--- src/rtl/fsm_eg_param.sv ---
// fsm_eg_param: four-state Moore FSM with a parameterised S3 dwell counter,
// an S0->S1 transition counter and an optional S1 watchdog.
//
// Optional feature: define FSM_EG_TIMEOUT_EN to build the S1 watchdog. Without
// it, timeout is tied low and S1 may be held indefinitely.
//
// Parameters:
//   DATA_W   - width of x and y (2..32)
//   HOLD_CNT - dwell cycles in S3 (1..2^DATA_W-1)
//   TIMEOUT  - S1 watchdog limit in cycles (2..65535), used only with the watchdog
//
// Ports:
//   clk      in   clock, all state changes on the rising edge
//   rst_n    in   asynchronous active-low reset
//   a, b     in   control inputs
//   x        out  DATA_W  count of S0->S1 transitions (wraps)
//   y        out  DATA_W  Moore output decoded from registered state only
//   state_o  out  2       current state code (S0=0, S1=1, S2=2, S3=3)
//   done     out  1       one-cycle pulse in the first cycle back in S0 after S3
//   timeout  out  1       sticky watchdog flag, cleared only by reset

module fsm_eg_param #(
    parameter int unsigned DATA_W   = 8,
    parameter int unsigned HOLD_CNT = 4,
    parameter int unsigned TIMEOUT  = 16
) (
    input  logic              clk,
    input  logic              rst_n,
    input  logic              a,
    input  logic              b,
    output logic [DATA_W-1:0] x,
    output logic [DATA_W-1:0] y,
    output logic [1:0]        state_o,
    output logic              done,
    output logic              timeout
);

    typedef enum logic [1:0] {
        S0 = 2'd0,
        S1 = 2'd1,
        S2 = 2'd2,
        S3 = 2'd3
    } state_e;

    localparam logic [DATA_W-1:0] HoldInit = DATA_W'(HOLD_CNT - 1);

    state_e            r_state;
    state_e            w_state_next;
    logic [DATA_W-1:0] r_x;
    logic [DATA_W-1:0] r_hold;
    logic [DATA_W-1:0] w_hold_next;
    logic              r_done;
    logic              w_s0_to_s1;
    logic              w_s3_to_s0;

`ifdef FSM_EG_TIMEOUT_EN
    logic [15:0] r_wd;
    logic        r_timeout;
    logic        w_wd_expire;

    // Last permitted S1 cycle: the coming edge forces S0 whatever a/b say.
    assign w_wd_expire = (r_state == S1) && (r_wd == 16'(TIMEOUT - 1));
`endif

    // State register
    always_ff @(posedge clk or negedge rst_n) begin
        if (!rst_n) begin
            r_state <= S0;
        end else begin
            r_state <= w_state_next;
        end
    end

    // Next-state and hold-counter logic
    always_comb begin
        w_state_next = S0;
        w_hold_next  = r_hold;
        case (r_state)
            S0: begin
                if (a && !b) begin
                    w_state_next = S1;
                end else if (a && b) begin
                    w_state_next = S2;
                end else begin
                    w_state_next = S0;
                end
            end
            S1: begin
                if (a) begin
                    w_state_next = S0;
                end else if (b) begin
                    w_state_next = S2;
                end else begin
                    w_state_next = S1;
                end
            end
            S2: begin
                w_state_next = S3;
                w_hold_next  = HoldInit;
            end
            S3: begin
                // b reloads the dwell and wins over an expired counter.
                if (b) begin
                    w_state_next = S3;
                    w_hold_next  = HoldInit;
                end else if (r_hold == '0) begin
                    w_state_next = S0;
                end else begin
                    w_state_next = S3;
                    w_hold_next  = r_hold - DATA_W'(1);
                end
            end
            default: w_state_next = S0;
        endcase
`ifdef FSM_EG_TIMEOUT_EN
        if (w_wd_expire) begin
            w_state_next = S0;
        end
`endif
    end

    // Outputs decoded from registers only
    always_comb begin
        y = '0;
        case (r_state)
            S0:      y = '0;
            S1:      y = '1;
            S2:      y = DATA_W'(1);
            S3:      y = r_hold;
            default: y = '0;
        endcase
    end

    assign state_o = r_state;
    assign x       = r_x;
    assign done    = r_done;

    assign w_s0_to_s1 = (r_state == S0) && (w_state_next == S1);
    assign w_s3_to_s0 = (r_state == S3) && (w_state_next == S0);

    // Transition counter, dwell counter and done pulse
    always_ff @(posedge clk or negedge rst_n) begin
        if (!rst_n) begin
            r_x    <= '0;
            r_hold <= '0;
            r_done <= 1'b0;
        end else begin
            if (w_s0_to_s1) begin
                r_x <= r_x + DATA_W'(1);
            end
            r_hold <= w_hold_next;
            r_done <= w_s3_to_s0;
        end
    end

`ifdef FSM_EG_TIMEOUT_EN
    // Watchdog counts consecutive S1 cycles and clears on any exit.
    always_ff @(posedge clk or negedge rst_n) begin
        if (!rst_n) begin
            r_wd      <= '0;
            r_timeout <= 1'b0;
        end else begin
            if ((r_state == S1) && (w_state_next == S1)) begin
                r_wd <= r_wd + 16'd1;
            end else begin
                r_wd <= '0;
            end
            if (w_wd_expire) begin
                r_timeout <= 1'b1;
            end
        end
    end

    assign timeout = r_timeout;
`else
    assign timeout = 1'b0;
`endif

endmodule
--- config.mk ---
export PLATFORM = ihp-sg13g2
export DESIGN_NAME = fsm_eg_param
export DESIGN_NICKNAME = d
export VERILOG_FILES = /design/src/rtl/fsm_eg_param.sv
export SDC_FILE = /design/constraint.sdc
export NUM_CORES = 1
export LEC_CHECK = 0
export ABC_AREA = 1
export BUFFER_PORTS_ARGS = -buffer_cell sg13g2_buf_2
export CORE_AREA = 18 18 81 84
export CTS_BUF_LIST = sg13g2_buf_2 sg13g2_buf_4 sg13g2_buf_8
export DETAILED_ROUTE_END_ITERATION = 8
export DIE_AREA = 0 0 99 102
export GPL_ROUTABILITY_DRIVEN = 0
export PLACE_DENSITY = 0.8
export SLEW_MARGIN = 5
export SYNTH_ARGS = -nofsm -noshare
export SYNTH_HDL_FRONTEND = slang
export SYNTH_SLANG_ARGS = --single-unit
--- constraint.sdc ---
create_clock -name clk -period 2.2 [get_ports clk]
set_input_delay 0.44 -clock clk [delete_from_list [all_inputs] [get_ports clk]]
set_output_delay 0.44 -clock clk [all_outputs]
set_load 0.1 [all_outputs]
* Word-level counts from Yosys, hierarchy flattened
Cells that the tools add are included.
** Operators by class
- Add/subtract/negate cells :: 2
- Equality and inequality tests :: 5
- Mux-type cells :: 11
- Reduce and logical (&&, ||, !) cells :: 10
** Operators by type and width (number)
- 8-bit case mux with 4 select lines :: 1
- 8-bit two-way mux :: 2
- 8-bit case mux with 2 select lines :: 1
- 2-bit two-way mux :: 6
- 8-bit by 1-bit adder with 8-bit output (second input constant) :: 1
- 8-bit zero test :: 1
- 2-bit case mux with 4 select lines :: 1
- 8-bit by 1-bit subtractor with 8-bit output (second input constant) :: 1
- 2-bit by 1-bit == test with 1-bit output (second input constant) :: 2
- 2-bit == test (second input constant) :: 2
- 1-bit logical AND :: 4
- 2-bit zero test :: 2
- 3-bit != test (second input constant) :: 1
- 2-bit AND reduction :: 1
- 2-bit nonzero test :: 1
- 1-bit zero test :: 1
** Word-level totals
- Flip-flop bits (word level) :: 19
- Input bits :: 4
- Output and inout bits :: 20
- Word-level logic and storage cells :: 32

* Logic depth before layout (Yosys ltp)
Gate-level depths: netlist of the first run.
- Depth after elaboration :: 6
- Mapped depth :: 8
- Gate-level depth less buffers :: 7

* Least setup slack after synthesis of the first run
No wires, ideal clock.
- Path kind :: register to output
- Start point :: register r_state[1] (netlist: state_o[1])
- End point :: output port y[0]
- Arrival :: 1379 ps
- Required time :: 1760 ps
- Setup slack :: 381 ps
- Stages on the path, launching flop included :: 4
- Path buffers :: 1
- Cells stage by stage :: dfrbpq_1 > buf_4 > nor2_1 > a21oi_1
** Between the ends
- Cells in the longest elaborated chain, start to end :: 2
- Elaborated cells between the ends (all ways) :: 5
- Those cells by class :: 3 x eq/ne; 1 x mux; 1 x reduce/logical
** RTL lines
- from (decl) :: RTL line 47 : state_e r_state;
- from (signal assigned) :: RTL line 70 : r_state <= w_state_next;
- 2-bit == test (tied with other cells) :: RTL line 125 : case (r_state)
- 8-bit case mux with 4 select lines * :: RTL line 125
- to (decl) :: RTL line 32 : output logic [DATA_W-1:0] y,
Every way passes the cells marked *; elsewhere a longest branch is shown, timed or not.

* Final worst setup path of the first run
- Start point :: register r_state[1] (netlist: state_o[1])
- End point :: output port y[2]
The elaborated chain is that of the path after synthesis.

==> results of run 1 <==
==> power groups by stage <==
stage	Sequential (mW)	Combinational [mW]	Clock, mW
floorplan	0.765	0.478	0
global placement	0.631	0.750	0
detailed placement	0.636	0.761	0
CTS	0.628	0.763	0.118
global route	0.638	0.795	0.132
finish	0.628	0.756	0.116
==> placed cells by master, fill, tap and decap left out <==
cell type and n:
sg13g2_nor2_2 1, sg13g2_nand4_1 2, sg13g2_xnor2_1 7, sg13g2_tielo 1
sg13g2_and3_1 1, sg13g2_nand2_1 26, sg13g2_nor4_1 1, sg13g2_inv_1 13
sg13g2_dfrbpq_1 19, sg13g2_buf_2 27, sg13g2_nand3b_1 1, sg13g2_nand2_2 1
sg13g2_nor2_1 3, sg13g2_nor3_1 1, sg13g2_nand3_1 5, sg13g2_buf_1 6
sg13g2_nor2b_1 4, sg13g2_xor2_1 2, sg13g2_a21oi_1 13, sg13g2_nand2b_1 2
sg13g2_nor3_2 1, sg13g2_o21ai_1 4
==> cells by family after synthesis <==
family / after synthesis / synth area share
AO/OA/AOI/OAI: 17 / 0.0886
XOR/XNOR: 9 / 0.0751
buffers and inverters: 16 / 0.0584
flip-flops: 19 / 0.535
other: 1 / 0.00417
AND/OR/NAND/NOR: 49 / 0.239
==> routing by layer <==
metal	track usage	routed length [um]
Metal5	0	20
Metal3	0.0576	1060
Metal4	0	61
Metal2	0.122	1800
==> final cells by class <==
type                    instances  area (sq um)  share of cell area
tie cells                       1          7.26             0.00363
inverters                      12          65.3              0.0327
flip-flops and latches         19           931               0.466
repair buffers                 28           243               0.122
clock inverters                 1          5.44             0.00272
clock buffers                   5          45.4              0.0227
multi-input cells              75           700               0.351
==> flip-flops by register name, summed over array words and instances (netlist names) <==
register	flops
r_hold	8
x	8
state_o	2
done	1
==> worst max path at each step <==
stage / end / slack (ps) / cells after the start
2_1_floorplan: y[0] / 380 / 3
3_5_place_dp: r_hold[1] / 730 / 8
4_1_cts: y[3] / 710 / 4
3_3_place_gp: r_hold[1] / 840 / 8
6_report: y[2] / 720 / 4
5_1_grt: r_hold[1] / 540 / 8
==> stage by stage <==
| step | power, mW | area [sq um] |
|---|---|---|
| floorplan | 1.24 | 1740 |
| global route | 1.57 | 2000 |
| finish | 1.50 | 2000 |
| CTS | 1.51 | 2000 |
| detailed placement | 1.40 | 1950 |
| global placement | 1.38 | 1950 |
==> critical path, stage by stage (launching register included) <==
cell and delay [ps]:
sg13g2_dfrbpq_1 200, sg13g2_buf_1 170, sg13g2_buf_1 190, sg13g2_a21oi_1 100, sg13g2_buf_2 200
==> load_flow_metrics.sql, run 1 <==
INSERT INTO impl_metrics (metric_group, metric, value, unit) VALUES
('clock_tree', 'worst_skew_pair.late_latency', '180', 'ps'),
('route', 'avgRoutedWirePerCell', '20.8', 'um'),
('pwr', 'part_of_the_total_power_dissipated_in_the_clock_network', '0.077', ''),
('grt', 'antenna_violations_before_repair', '0', ''),
('sta', 'setup-violations-final', '0', ''),
('sta', 'final_critical_path_setup_slack', '716', 'ps'),
('synthesis', 'post_synthesis_cell_count', '111', ''),
('critical_path', 'r2r_slack', '720', 'ps'),
('clock_tree', 'cts_hold_buffers', '0', ''),
('sta', 'fanout_violations', '0', ''),
('die', 'die_width', '99', 'um'),
('layout', 'final_core_utilization', '0.498', ''),
('synthesis', 'synth_largest_type_area_fraction', '0.535', ''),
('pwr', 'power.static_leakage', '137', 'nW'),
('synthesis', 'synth_top_cells_by_area', 'sg13g2_dfrbpq_1 (53%), sg13g2_nand2_1 (11%), sg13g2_a21oi_1 (6.8%)', ''),
('synthesis', 'yosysMostFrequentCell', 'sg13g2_nand2_1', ''),
('clock_tree', 'worst_setup_hold_path_clk_slew', '60', 'ps'),
('layout', 'antennaDiodeCount', '0', ''),
('pwr', 'power_switching', '722', 'uW'),
('critical_path', 'worstPathMaxFanout', '8', ''),
('die', 'initial_utilization', '0.434', ''),
('grt', 'grt_overflow_total', '0', ''),
('route', 'drt_first_pass_iters', '4', ''),
('pwr', 'combinationalPowerShare', '0.504', ''),
('synthesis', 'synthDominantAreaCellType', 'sg13g2_dfrbpq_1', ''),
('pwr', 'sw_frac_of_total', '0.481', ''),
('clock_tree', 'cts-resized-gates', '0', ''),
('grt', 'grt_max_degree', '9', ''),
('die', 'top_level_ports', '24', ''),
('min_path', 'hold_path_depth', '1', ''),
('pwr', 'seq_power_share', '0.419', ''),
('sta', 'worst_slew_pin_slew', '300', 'ps'),
('run_status', 'outcome', 'completed', ''),
('flow_run', 'cap_violations', '0', ''),
('die', 'floorplan.core_area', '4010', 'sq um'),
('sta', 'timing.fmax', '0.674', 'GHz'),
('die', 'floorplan.rows', '17', ''),
('critical_path', 'r2r_start', 'r_hold[0]', ''),
('sta', 'final-max-slew-violation-count', '0', ''),
('critical_path', 'crit_required', '1760', 'ps'),
('pwr', 'powerDensity', '751', 'nW/um^2'),
('synthesis', 'syn_area_per_cell', '15.7', 'sq um'),
('layout', 'finalNonFillerCells', '141', ''),
('placement', 'io_buffers', '22', ''),
('layout', 'n_fill_cell', '233', ''),
('route', 'drt_iter0_markers', '40', ''),
('critical_path', 'timing.critical_path.from_type', 'flip-flop', ''),
('clock_tree', 'tritoncts', 'done', ''),
('critical_path', 'setup.worst_path.start', 'state_o[1]', ''),
('route', 'routed_wl', '2.94', 'mm'),
('grt', 'first_global_vias', '756', ''),
('synthesis', 'yosys_register_bits', '19', ''),
('sta', 'layout_worst_path_cycle_share', '0.675', ''),
('min_path', 'timing.hold.worst.start', 'x[7]', ''),
('route', 'drt.antenna.violating_nets', '0', ''),
('grt', 'grt_first_pass_wirelength', '4.67', 'mm'),
('pwr', 'vdd_ir_drop_max', '4010', 'uV'),
('route', 'vias', '782', ''),
('clock_tree', 'clock-root-buffer', 'sg13g2_buf_2', ''),
('clock_tree', 'postCtsSetupBuffers', '0', ''),
('placement', 'dp_cells', '135', ''),
('pwr', 'internal_power', '778', 'uW'),
('synthesis', 'postSynth.topFlopCell', 'sg13g2_dfrbpq_1', ''),
('synthesis', 'ys_seq_area_frac', '0.535', ''),
('layout', 'drive_above_1_share', '0.213', ''),
('synthesis', 'ys.warnings.count', '1', ''),
('synthesis', 'syn-num-nets', '115', ''),
('min_path', 'min-delay-path-class', 'flip-flop to flip-flop', ''),
('placement', 'place_ws', '732', 'ps'),
('route', 'post-route-drc-count', '0', ''),
('min_path', 'worst_hold_endpoint', 'x[7]', '');
Note: power is estimated with default switching activity, not from simulation.
==> inputs of run 2 (changes only) <==
ABC_AREA = 0   (was 1)
PLACE_DENSITY = 0.85   (was 0.8)
clock period = 1.2 ns   (was 2.2 ns; I/O delays follow)
==> load_flow_metrics.sql, run 2 <==
INSERT INTO impl_metrics (metric_group, metric, value, unit) VALUES
('run_status', 'outcome', 'completed', ''),
('route', 'routed_wl', '3.48', 'mm'),
('sta', 'setup-violations-final', '0', ''),
('clock_tree', 'tritoncts', 'done', ''),
('synthesis', 'syn-cell-area', '1830', 'sq um'),
('synthesis', 'compound_cell_area_share_of_the_yosys_netlist', '0.0942', ''),
('critical_path', 'crit_required', '960', 'ps'),
('critical_path', 'critical_path.slowest_cell', 'sg13g2_dfrbpq_2', ''),
('layout', 'multi_input_area', '840', 'sq um'),
('route', 'route.metal4.wl', '167', 'um'),
('sta', 'fanout_violations', '0', ''),
('layout', 'sequential_cell_area', '940', 'sq um'),
('route', 'drt_first_pass_iters', '4', ''),
('sta', 'worst_slew_margin_rel', '0.910', ''),
('synthesis', 'main_combinational_cell_family_by_area_after_synthesis', 'simple AND/OR/NAND/NOR gates', ''),
('clock_tree', 'cts_made_buffers', '5', ''),
('synthesis', 'yosysMostFrequentCell', 'sg13g2_dfrbpq_1', ''),
('pwr', 'vdd_ir_drop_max', '4430', 'uV'),
('layout', 'commonest_cells_after_routing_fill_and_taps_aside', 'sg13g2_buf_2 (24), sg13g2_dfrbpq_1 (14), sg13g2_buf_1 (14)', ''),
('sta', 'timing.fmax', '0.874', 'GHz'),
('clock_tree', 'cts_num_sinks', '19', ''),
('die', 'nWellTaps', '0', ''),
('route', 'vias', '907', ''),
('route', 'drt_iter0_markers', '73', ''),
('die', 'top_level_ports', '24', ''),
('die', 'die-area', '10100', 'sq um'),
('layout', 'final_core_utilization', '0.566', ''),
('route', 'route.metal3.wl', '1.44', 'mm'),
('grt', 'groute.usage.overall', '0.0532', ''),
('synthesis', 'synthTopCellsByCount', 'sg13g2_dfrbpq_1 (19), sg13g2_nand2_1 (11), sg13g2_o21ai_1 (11)', ''),
('synthesis', 'syn_area_per_cell', '16.9', 'sq um'),
('flow_run', 'cap_violations', '0', ''),
('critical_path', 'cp_slowest_stage_delay', '230', 'ps'),
('sta', 'setup_total_negative_slack', '0', 'ps'),
('sta', 'finalHoldWorstSlack', '281', 'ps'),
('synthesis', 'ys_seq_area_frac', '0.509', ''),
('layout', 'antennaDiodeCount', '0', ''),
('synthesis', 'synth.mux.area_fraction', '0.00992', ''),
('synthesis', 'synthSimpleGateAreaFrac', '0.284', ''),
('sta', 'layout_worst_path_cycle_share', '0.953', ''),
('grt', 'grt_first_pass_wirelength', '5.73', 'mm'),
('grt', 'grt_max_degree', '9', ''),
('critical_path', 'timing.critical_path.from_type', 'flip-flop', ''),
('critical_path', 'critical_path.endpoint_type', 'primary output', ''),
('pwr', 'power.static_leakage', '122', 'nW'),
('layout', 'layout.cells.most_common', 'sg13g2_buf_2', ''),
('sta', 'finalClockSkew', '15.8', 'ps'),
('critical_path', 'worst-setup-path-type', 'flip-flop to primary output', ''),
('placement', 'place_ws', '126', 'ps'),
('sta', 'timing.final.hold_violations', '0', ''),
('pwr', 'powerDensity', '1050', 'nW/um^2'),
('critical_path', 'cp_num_cells', '3', ''),
('clock_tree', 'htree_levels', '2', ''),
('critical_path', 'r2r_slack', '160', 'ps'),
('sta', 'worst_slew_pin_slew', '226', 'ps'),
('grt', 'antenna_violations_before_repair', '0', ''),
('route', 'avgRoutedWirePerCell', '23.2', 'um'),
('synthesis', 'post_synth_num_cell_types', '26', ''),
('synthesis', 'syn-num-nets', '112', ''),
('sta', 'finalCriticalPeriod', '1140', 'ps'),
('critical_path', 'cp_num_buf_inv', '2', ''),
('synthesis', 'ys.warnings.count', '1', ''),
('critical_path', 'timing.critical_path.cells', 'buf_1 -> and2_2 -> buf_2', ''),
('placement', 'io_buffers', '22', ''),
('die', 'floorplan.core_area', '4010', 'sq um'),
('layout', 'n_fill_cell', '224', ''),
('sta', 'final_critical_path_setup_slack', '56.4', 'ps'),
('layout', 'nets', '153', ''),
('clock_tree', 'clock-root-buffer', 'sg13g2_buf_2', ''),
('synthesis', 'yosys_register_bits', '19', ''),
('critical_path', 'worstPathMaxFanout', '7', ''),
('sta', 'final-max-slew-violation-count', '0', ''),
('critical_path', 'worstRegToRegCells', '5', ''),
('critical_path', 'reg2reg_to', 'r_hold[5]', ''),
('clock_tree', 'clk_path_buf_depth', '2', ''),
('synthesis', 'synthDominantAreaCellType', 'sg13g2_dfrbpq_1', ''),
('grt', 'grt_overflow_total', '0', ''),
('synthesis', 'synth-xor-area-share', '0.0635', ''),
('synthesis', 'synth_top_cells_by_area', 'sg13g2_dfrbpq_1 (51%), sg13g2_o21ai_1 (5.5%), sg13g2_and2_1 (5.0%)', ''),
('die', 'initial_utilization', '0.456', ''),
('synthesis', 'postSynth.topFlopCell', 'sg13g2_dfrbpq_1', ''),
('layout', 'syn2layout_area_growth', '24.1', '%'),
('min_path', 'min-delay-path-class', 'primary input to flip-flop', ''),
('grt', 'first_global_vias', '863', ''),
('route', 'post_drt_via_cell_ratio', '6.05', ''),
('critical_path', 'setup.worst_path.start', 'state_o[0]', ''),
('placement', 'detailedPlacementHpwl', '2.65', 'mm'),
('critical_path', 'timing.critical_path.max_delay_family', 'buffers and inverters', ''),
('layout', 'drive_above_1_share', '0.327', ''),
('die', 'floorplan.rows', '17', ''),
('critical_path', 'r2r_start', 'state_o[0]', ''),
('route', 'post-route-drc-count', '0', ''),
('clock_tree', 'worst_skew_pair.late_latency', '200', 'ps'),
('synthesis', 'post_synthesis_cell_count', '108', ''),
('critical_path', 'cp-endpoint', 'y[3]', ''),
('route', 'drt.antenna.violating_nets', '0', ''),
('die', 'die_h', '102', 'um'),
('die', 'die_width', '99', 'um'),
('critical_path', 'crit_arrival', '900', 'ps'),
('clock_tree', 'worst_setup_hold_path_clk_slew', '70', 'ps'),
('synthesis', 'synth_largest_type_area_fraction', '0.509', ''),
('route', 'wl_on_metal2', '1.88', 'mm');
-- run 2: changes by cell type in the layout (fill, tap and decap cells not counted), moves of 7 or more --
cell | before | now
sg13g2_a21oi_1 | 13 | 1
sg13g2_and2_2 | 0 | 7
sg13g2_buf_4 | 0 | 7
sg13g2_buf_1 | 6 | 14
sg13g2_inv_1 | 13 | 3
sg13g2_nand2_1 | 26 | 11
sg13g2_o21ai_1 | 4 | 11
-- run 2: per-stage QoR --
step                cell area [sq um]  total power, mW  cells
floorplan                        1850             1.82    108
detailed placement               2100             2.07    134
global route                     2270             2.49    150
finish                           2270             2.39    150
global placement                 2100             2.05    134
CTS                              2190             2.35    142
-- run 2: logic make-up (layout without fill, tap and decap cells) --
kind of cell,count (synthesis),after routing
mux,1,1
compound gates,17,17
simple gates,55,55
xor+xnor,8,8
buf+inv,7,49
other cells,1,1
flops,19,19
-- run 2: how the worst min path moves through the flow --
stage,startpoint,to,slack [ps],cells after the start
2_1_floorplan,r_hold[7],r_hold[7],270,1
4_1_cts,b,state_o[0],270,4
6_report,b,state_o[0],280,4
3_5_place_dp,x[7],x[7],280,1
5_1_grt,rst_n,r_hold[3],280,1
3_3_place_gp,x[7],x[7],270,1
-- run 2: cell type report --
type,instances,share of cell area
sequential,19,0.414
clock buffer,7,0.0280
timing repair buffer,39,0.177
tie,1,0.00320
multi-input combinational,81,0.370
inverter,2,0.00480
clock inverter,1,0.00240
-- run 2: where the power goes --
group	switching [mW]	internal (mW)
logic	0.767	0.347
registers	0.0630	0.956
clock network	0.145	0.117
-- run 2: layer usage --
layer | GRT usage | vias to the layer above | part of all wire
Metal5 | 0 | - | 0
Metal4 | 0 | 0 | 0.048
Metal3 | 0.0743 | 36 | 0.41
Metal2 | 0.146 | 406 | 0.54
Metal1 | - | 465 | -
-- run 2: what timing repair did --
item	CTS	global route
endpoints found under the setup margin	8	8
hold buffers	0	0
setup buffers	0	8
gates resized for setup	5	4
-- run 2: worst reg2reg max path: stages (launching register included) --
cell and delay, ps:
sg13g2_dfrbpq_2 230, sg13g2_buf_1 90, sg13g2_nor2b_1 190, sg13g2_nand4_1 200, sg13g2_nor3_1 120, sg13g2_a21o_1 100
==> inputs of run 3 (changes only) <==
CTS_BUF_LIST = sg13g2_buf_4 sg13g2_buf_8 sg13g2_buf_16   (was sg13g2_buf_2 sg13g2_buf_4 sg13g2_buf_8)
==> load_flow_metrics.sql, run 3 (synthesized netlist as in run 2, its figures left out) <==
INSERT INTO impl_metrics (metric_group, metric, value, unit) VALUES
('run_status', 'outcome', 'completed', ''),
('sta', 'timing.final.hold_violations', '0', ''),
('placement', 'place_ws', '126', 'ps'),
('critical_path', 'critical_path.slowest_cell', 'sg13g2_dfrbpq_2', ''),
('pwr', 'power_switching', '967', 'uW'),
('die', 'floorplan.rows', '17', ''),
('sta', 'timing.fmax', '0.884', 'GHz'),
('pwr', 'combinationalPowerShare', '0.444', ''),
('sta', 'worst_slew_margin_rel', '0.909', ''),
('critical_path', 'timing.critical_path.cells', 'buf_1 -> and2_2 -> buf_2', ''),
('pwr', 'seq_power_share', '0.426', ''),
('pwr', 'part_of_the_total_power_dissipated_in_the_clock_network', '0.130', ''),
('route', 'post-route-drc-count', '0', ''),
('pwr', 'internal_power', '1.44', 'mW'),
('sta', 'fanout_violations', '0', ''),
('clock_tree', 'worst_setup_hold_path_clk_slew', '40', 'ps'),
('clock_tree', 'htree_levels', '2', ''),
('sta', 'worst_slew_pin_slew', '227', 'ps'),
('critical_path', 'worstRegToRegCells', '4', ''),
('pwr', 'powerDensity', '1070', 'nW/um^2'),
('pwr', 'power.static_leakage', '123', 'nW'),
('critical_path', 'worst-setup-path-type', 'flip-flop to primary output', ''),
('grt', 'grt_overflow_total', '0', ''),
('critical_path', 'cp_slowest_stage_delay', '230', 'ps'),
('placement', 'io_buffers', '22', ''),
('die', 'die_h', '102', 'um'),
('die', 'die_width', '99', 'um'),
('layout', 'commonest_cells_after_routing_fill_and_taps_aside', 'sg13g2_buf_2 (19), sg13g2_dfrbpq_1 (14), sg13g2_nand2_1 (11), sg13g2_o21ai_1 (11), sg13g2_buf_4 (10)', ''),
('layout', 'antennaDiodeCount', '0', ''),
('clock_tree', 'tritoncts', 'done', ''),
('clock_tree', 'cts_num_sinks', '19', ''),
('critical_path', 'timing.critical_path.from_type', 'flip-flop', ''),
('layout', 'layout.cells.most_common', 'sg13g2_buf_2', ''),
('grt', 'antenna_violations_before_repair', '0', ''),
('critical_path', 'r2r_slack', '200', 'ps'),
('grt', 'grt_first_pass_wirelength', '5.70', 'mm'),
('sta', 'rsz0062_at_grt', 'false', ''),
('clock_tree', 'worst_skew_pair.late_latency', '190', 'ps'),
('die', 'nWellTaps', '0', ''),
('sta', 'layout_worst_path_cycle_share', '0.943', ''),
('clock_tree', 'clock-root-buffer', 'sg13g2_buf_4', ''),
('pwr', 'vdd_ir_drop_max', '3960', 'uV'),
('clock_tree', 'clk_path_buf_depth', '2', ''),
('die', 'initial_utilization', '0.456', ''),
('grt', 'groute.usage.overall', '0.0532', ''),
('critical_path', 'crit_arrival', '890', 'ps'),
('layout', 'nets', '148', ''),
('min_path', 'min-delay-path-class', 'flip-flop to flip-flop', ''),
('sta', 'finalCriticalPeriod', '1130', 'ps'),
('layout', 'syn2layout_area_growth', '22.6', '%'),
('critical_path', 'reg2reg_to', 'r_hold[6]', ''),
('sta', 'final_critical_path_setup_slack', '68.4', 'ps'),
('route', 'avgRoutedWirePerCell', '23.3', 'um'),
('flow_run', 'cap_violations', '0', ''),
('die', 'die-area', '10100', 'sq um'),
('critical_path', 'worstPathMaxFanout', '8', ''),
('route', 'routed_wl', '3.38', 'mm'),
('min_path', 'hold_path_depth', '1', ''),
('critical_path', 'critical_path.endpoint_type', 'primary output', ''),
('route', 'drt.antenna.violating_nets', '0', ''),
('grt', 'grt_max_degree', '9', ''),
('die', 'top_level_ports', '24', ''),
('pwr', 'total_power', '2.41', 'mW'),
('sta', 'setup-violations-final', '0', ''),
('critical_path', 'setup.worst_path.start', 'state_o[0]', ''),
('placement', 'detailedPlacementHpwl', '2.65', 'mm'),
('min_path', 'worst_hold_endpoint', 'x[7]', ''),
('placement', 'instance_area_at_placement', '2100', 'sq um'),
('route', 'post_drt_via_cell_ratio', '6.01', ''),
('grt', 'first_global_vias', '852', ''),
('layout', 'drive_above_1_share', '0.324', ''),
('pwr', 'sw_frac_of_total', '0.401', ''),
('route', 'drt_first_pass_iters', '4', ''),
('critical_path', 'crit_required', '960', 'ps'),
('sta', 'finalClockSkew', '8.14', 'ps'),
('route', 'drt_iter0_markers', '42', ''),
('die', 'floorplan.core_area', '4010', 'sq um'),
('route', 'vias', '872', ''),
('critical_path', 'r2r_start', 'r_hold[1]', ''),
('min_path', 'timing.hold.worst.start', 'x[7]', ''),
('sta', 'setup_total_negative_slack', '0', 'ps'),
('clock_tree', 'cts_made_buffers', '5', ''),
('sta', 'final-max-slew-violation-count', '0', ''),
('layout', 'finish.instance_area', '2240', 'sq um');
run 3: cell count changes in the layout (fill, tap and decap cells not counted):
| cell | previous run | this run |
|---|---|---|
| sg13g2_buf_4 | 7 | 10 |
| sg13g2_buf_1 | 14 | 9 |
| sg13g2_inv_1 | 3 | 5 |
| sg13g2_buf_2 | 24 | 19 |
run 3: power groups by stage:
stage	Sequential, mW	Combinational, mW	Clock, mW
finish	1.03	1.07	0.312
global route	1.04	1.12	0.349
CTS	1.03	1.03	0.322
detailed placement	1.04	1.03	0
global placement	1.03	1.01	0
floorplan	1.20	0.625	0
run 3: worst max-delay path by stage:
stage,endpoint
2_1_floorplan,y[0]
3_3_place_gp,x[7]
3_5_place_dp,x[7]
4_1_cts,y[4]
5_1_grt,y[2]
6_report,y[2]
run 3: worst max-delay path: cells and delay by family (launching register included):
| kind | cells | cell delay (ps) |
|---|---|---|
| simple gates | 1 | 120 |
| flops | 1 | 230 |
| buf+inv | 2 | 350 |
run 3: area by class of cell:
cell class                 count  area [sq um]
inverter                       2          10.9
timing repair buffer          34           356
clock buffer                   5          72.6
clock inverter                 3          16.3
tie                            1          7.26
fill                         226          1770
sequential                    19           940
multi-input combinational     81           840
run 3: what timing repair did:
item	CTS	global route
setup buffers	0	3
setup endpoints to repair	2	7
gates resized for setup	1	6
pin swaps	0	0
gates cloned	0	0
hold buffers	0	0
run 3: stage by stage:
| stage | hold slack (ps) | std cells | util |
|---|---|---|---|
| final | 283 | 145 | 0.559 |
| after global routing | 302 | 145 | 0.559 |
| after CTS | 280 | 142 | 0.547 |
| after detailed placement | 277 | 134 | 0.524 |
| after global placement | 271 | 134 | 0.524 |
| after floorplan | 271 | 108 | - |
run 3: layer usage:
layer / routed length (um) / up-vias / track usage
Metal1: - / 457 / -
Metal3: 1470 / 33 / 0.0725
Metal2: 1740 / 382 / 0.148
Metal5: 0 / - / 0
Metal4: 171 / 0 / 0
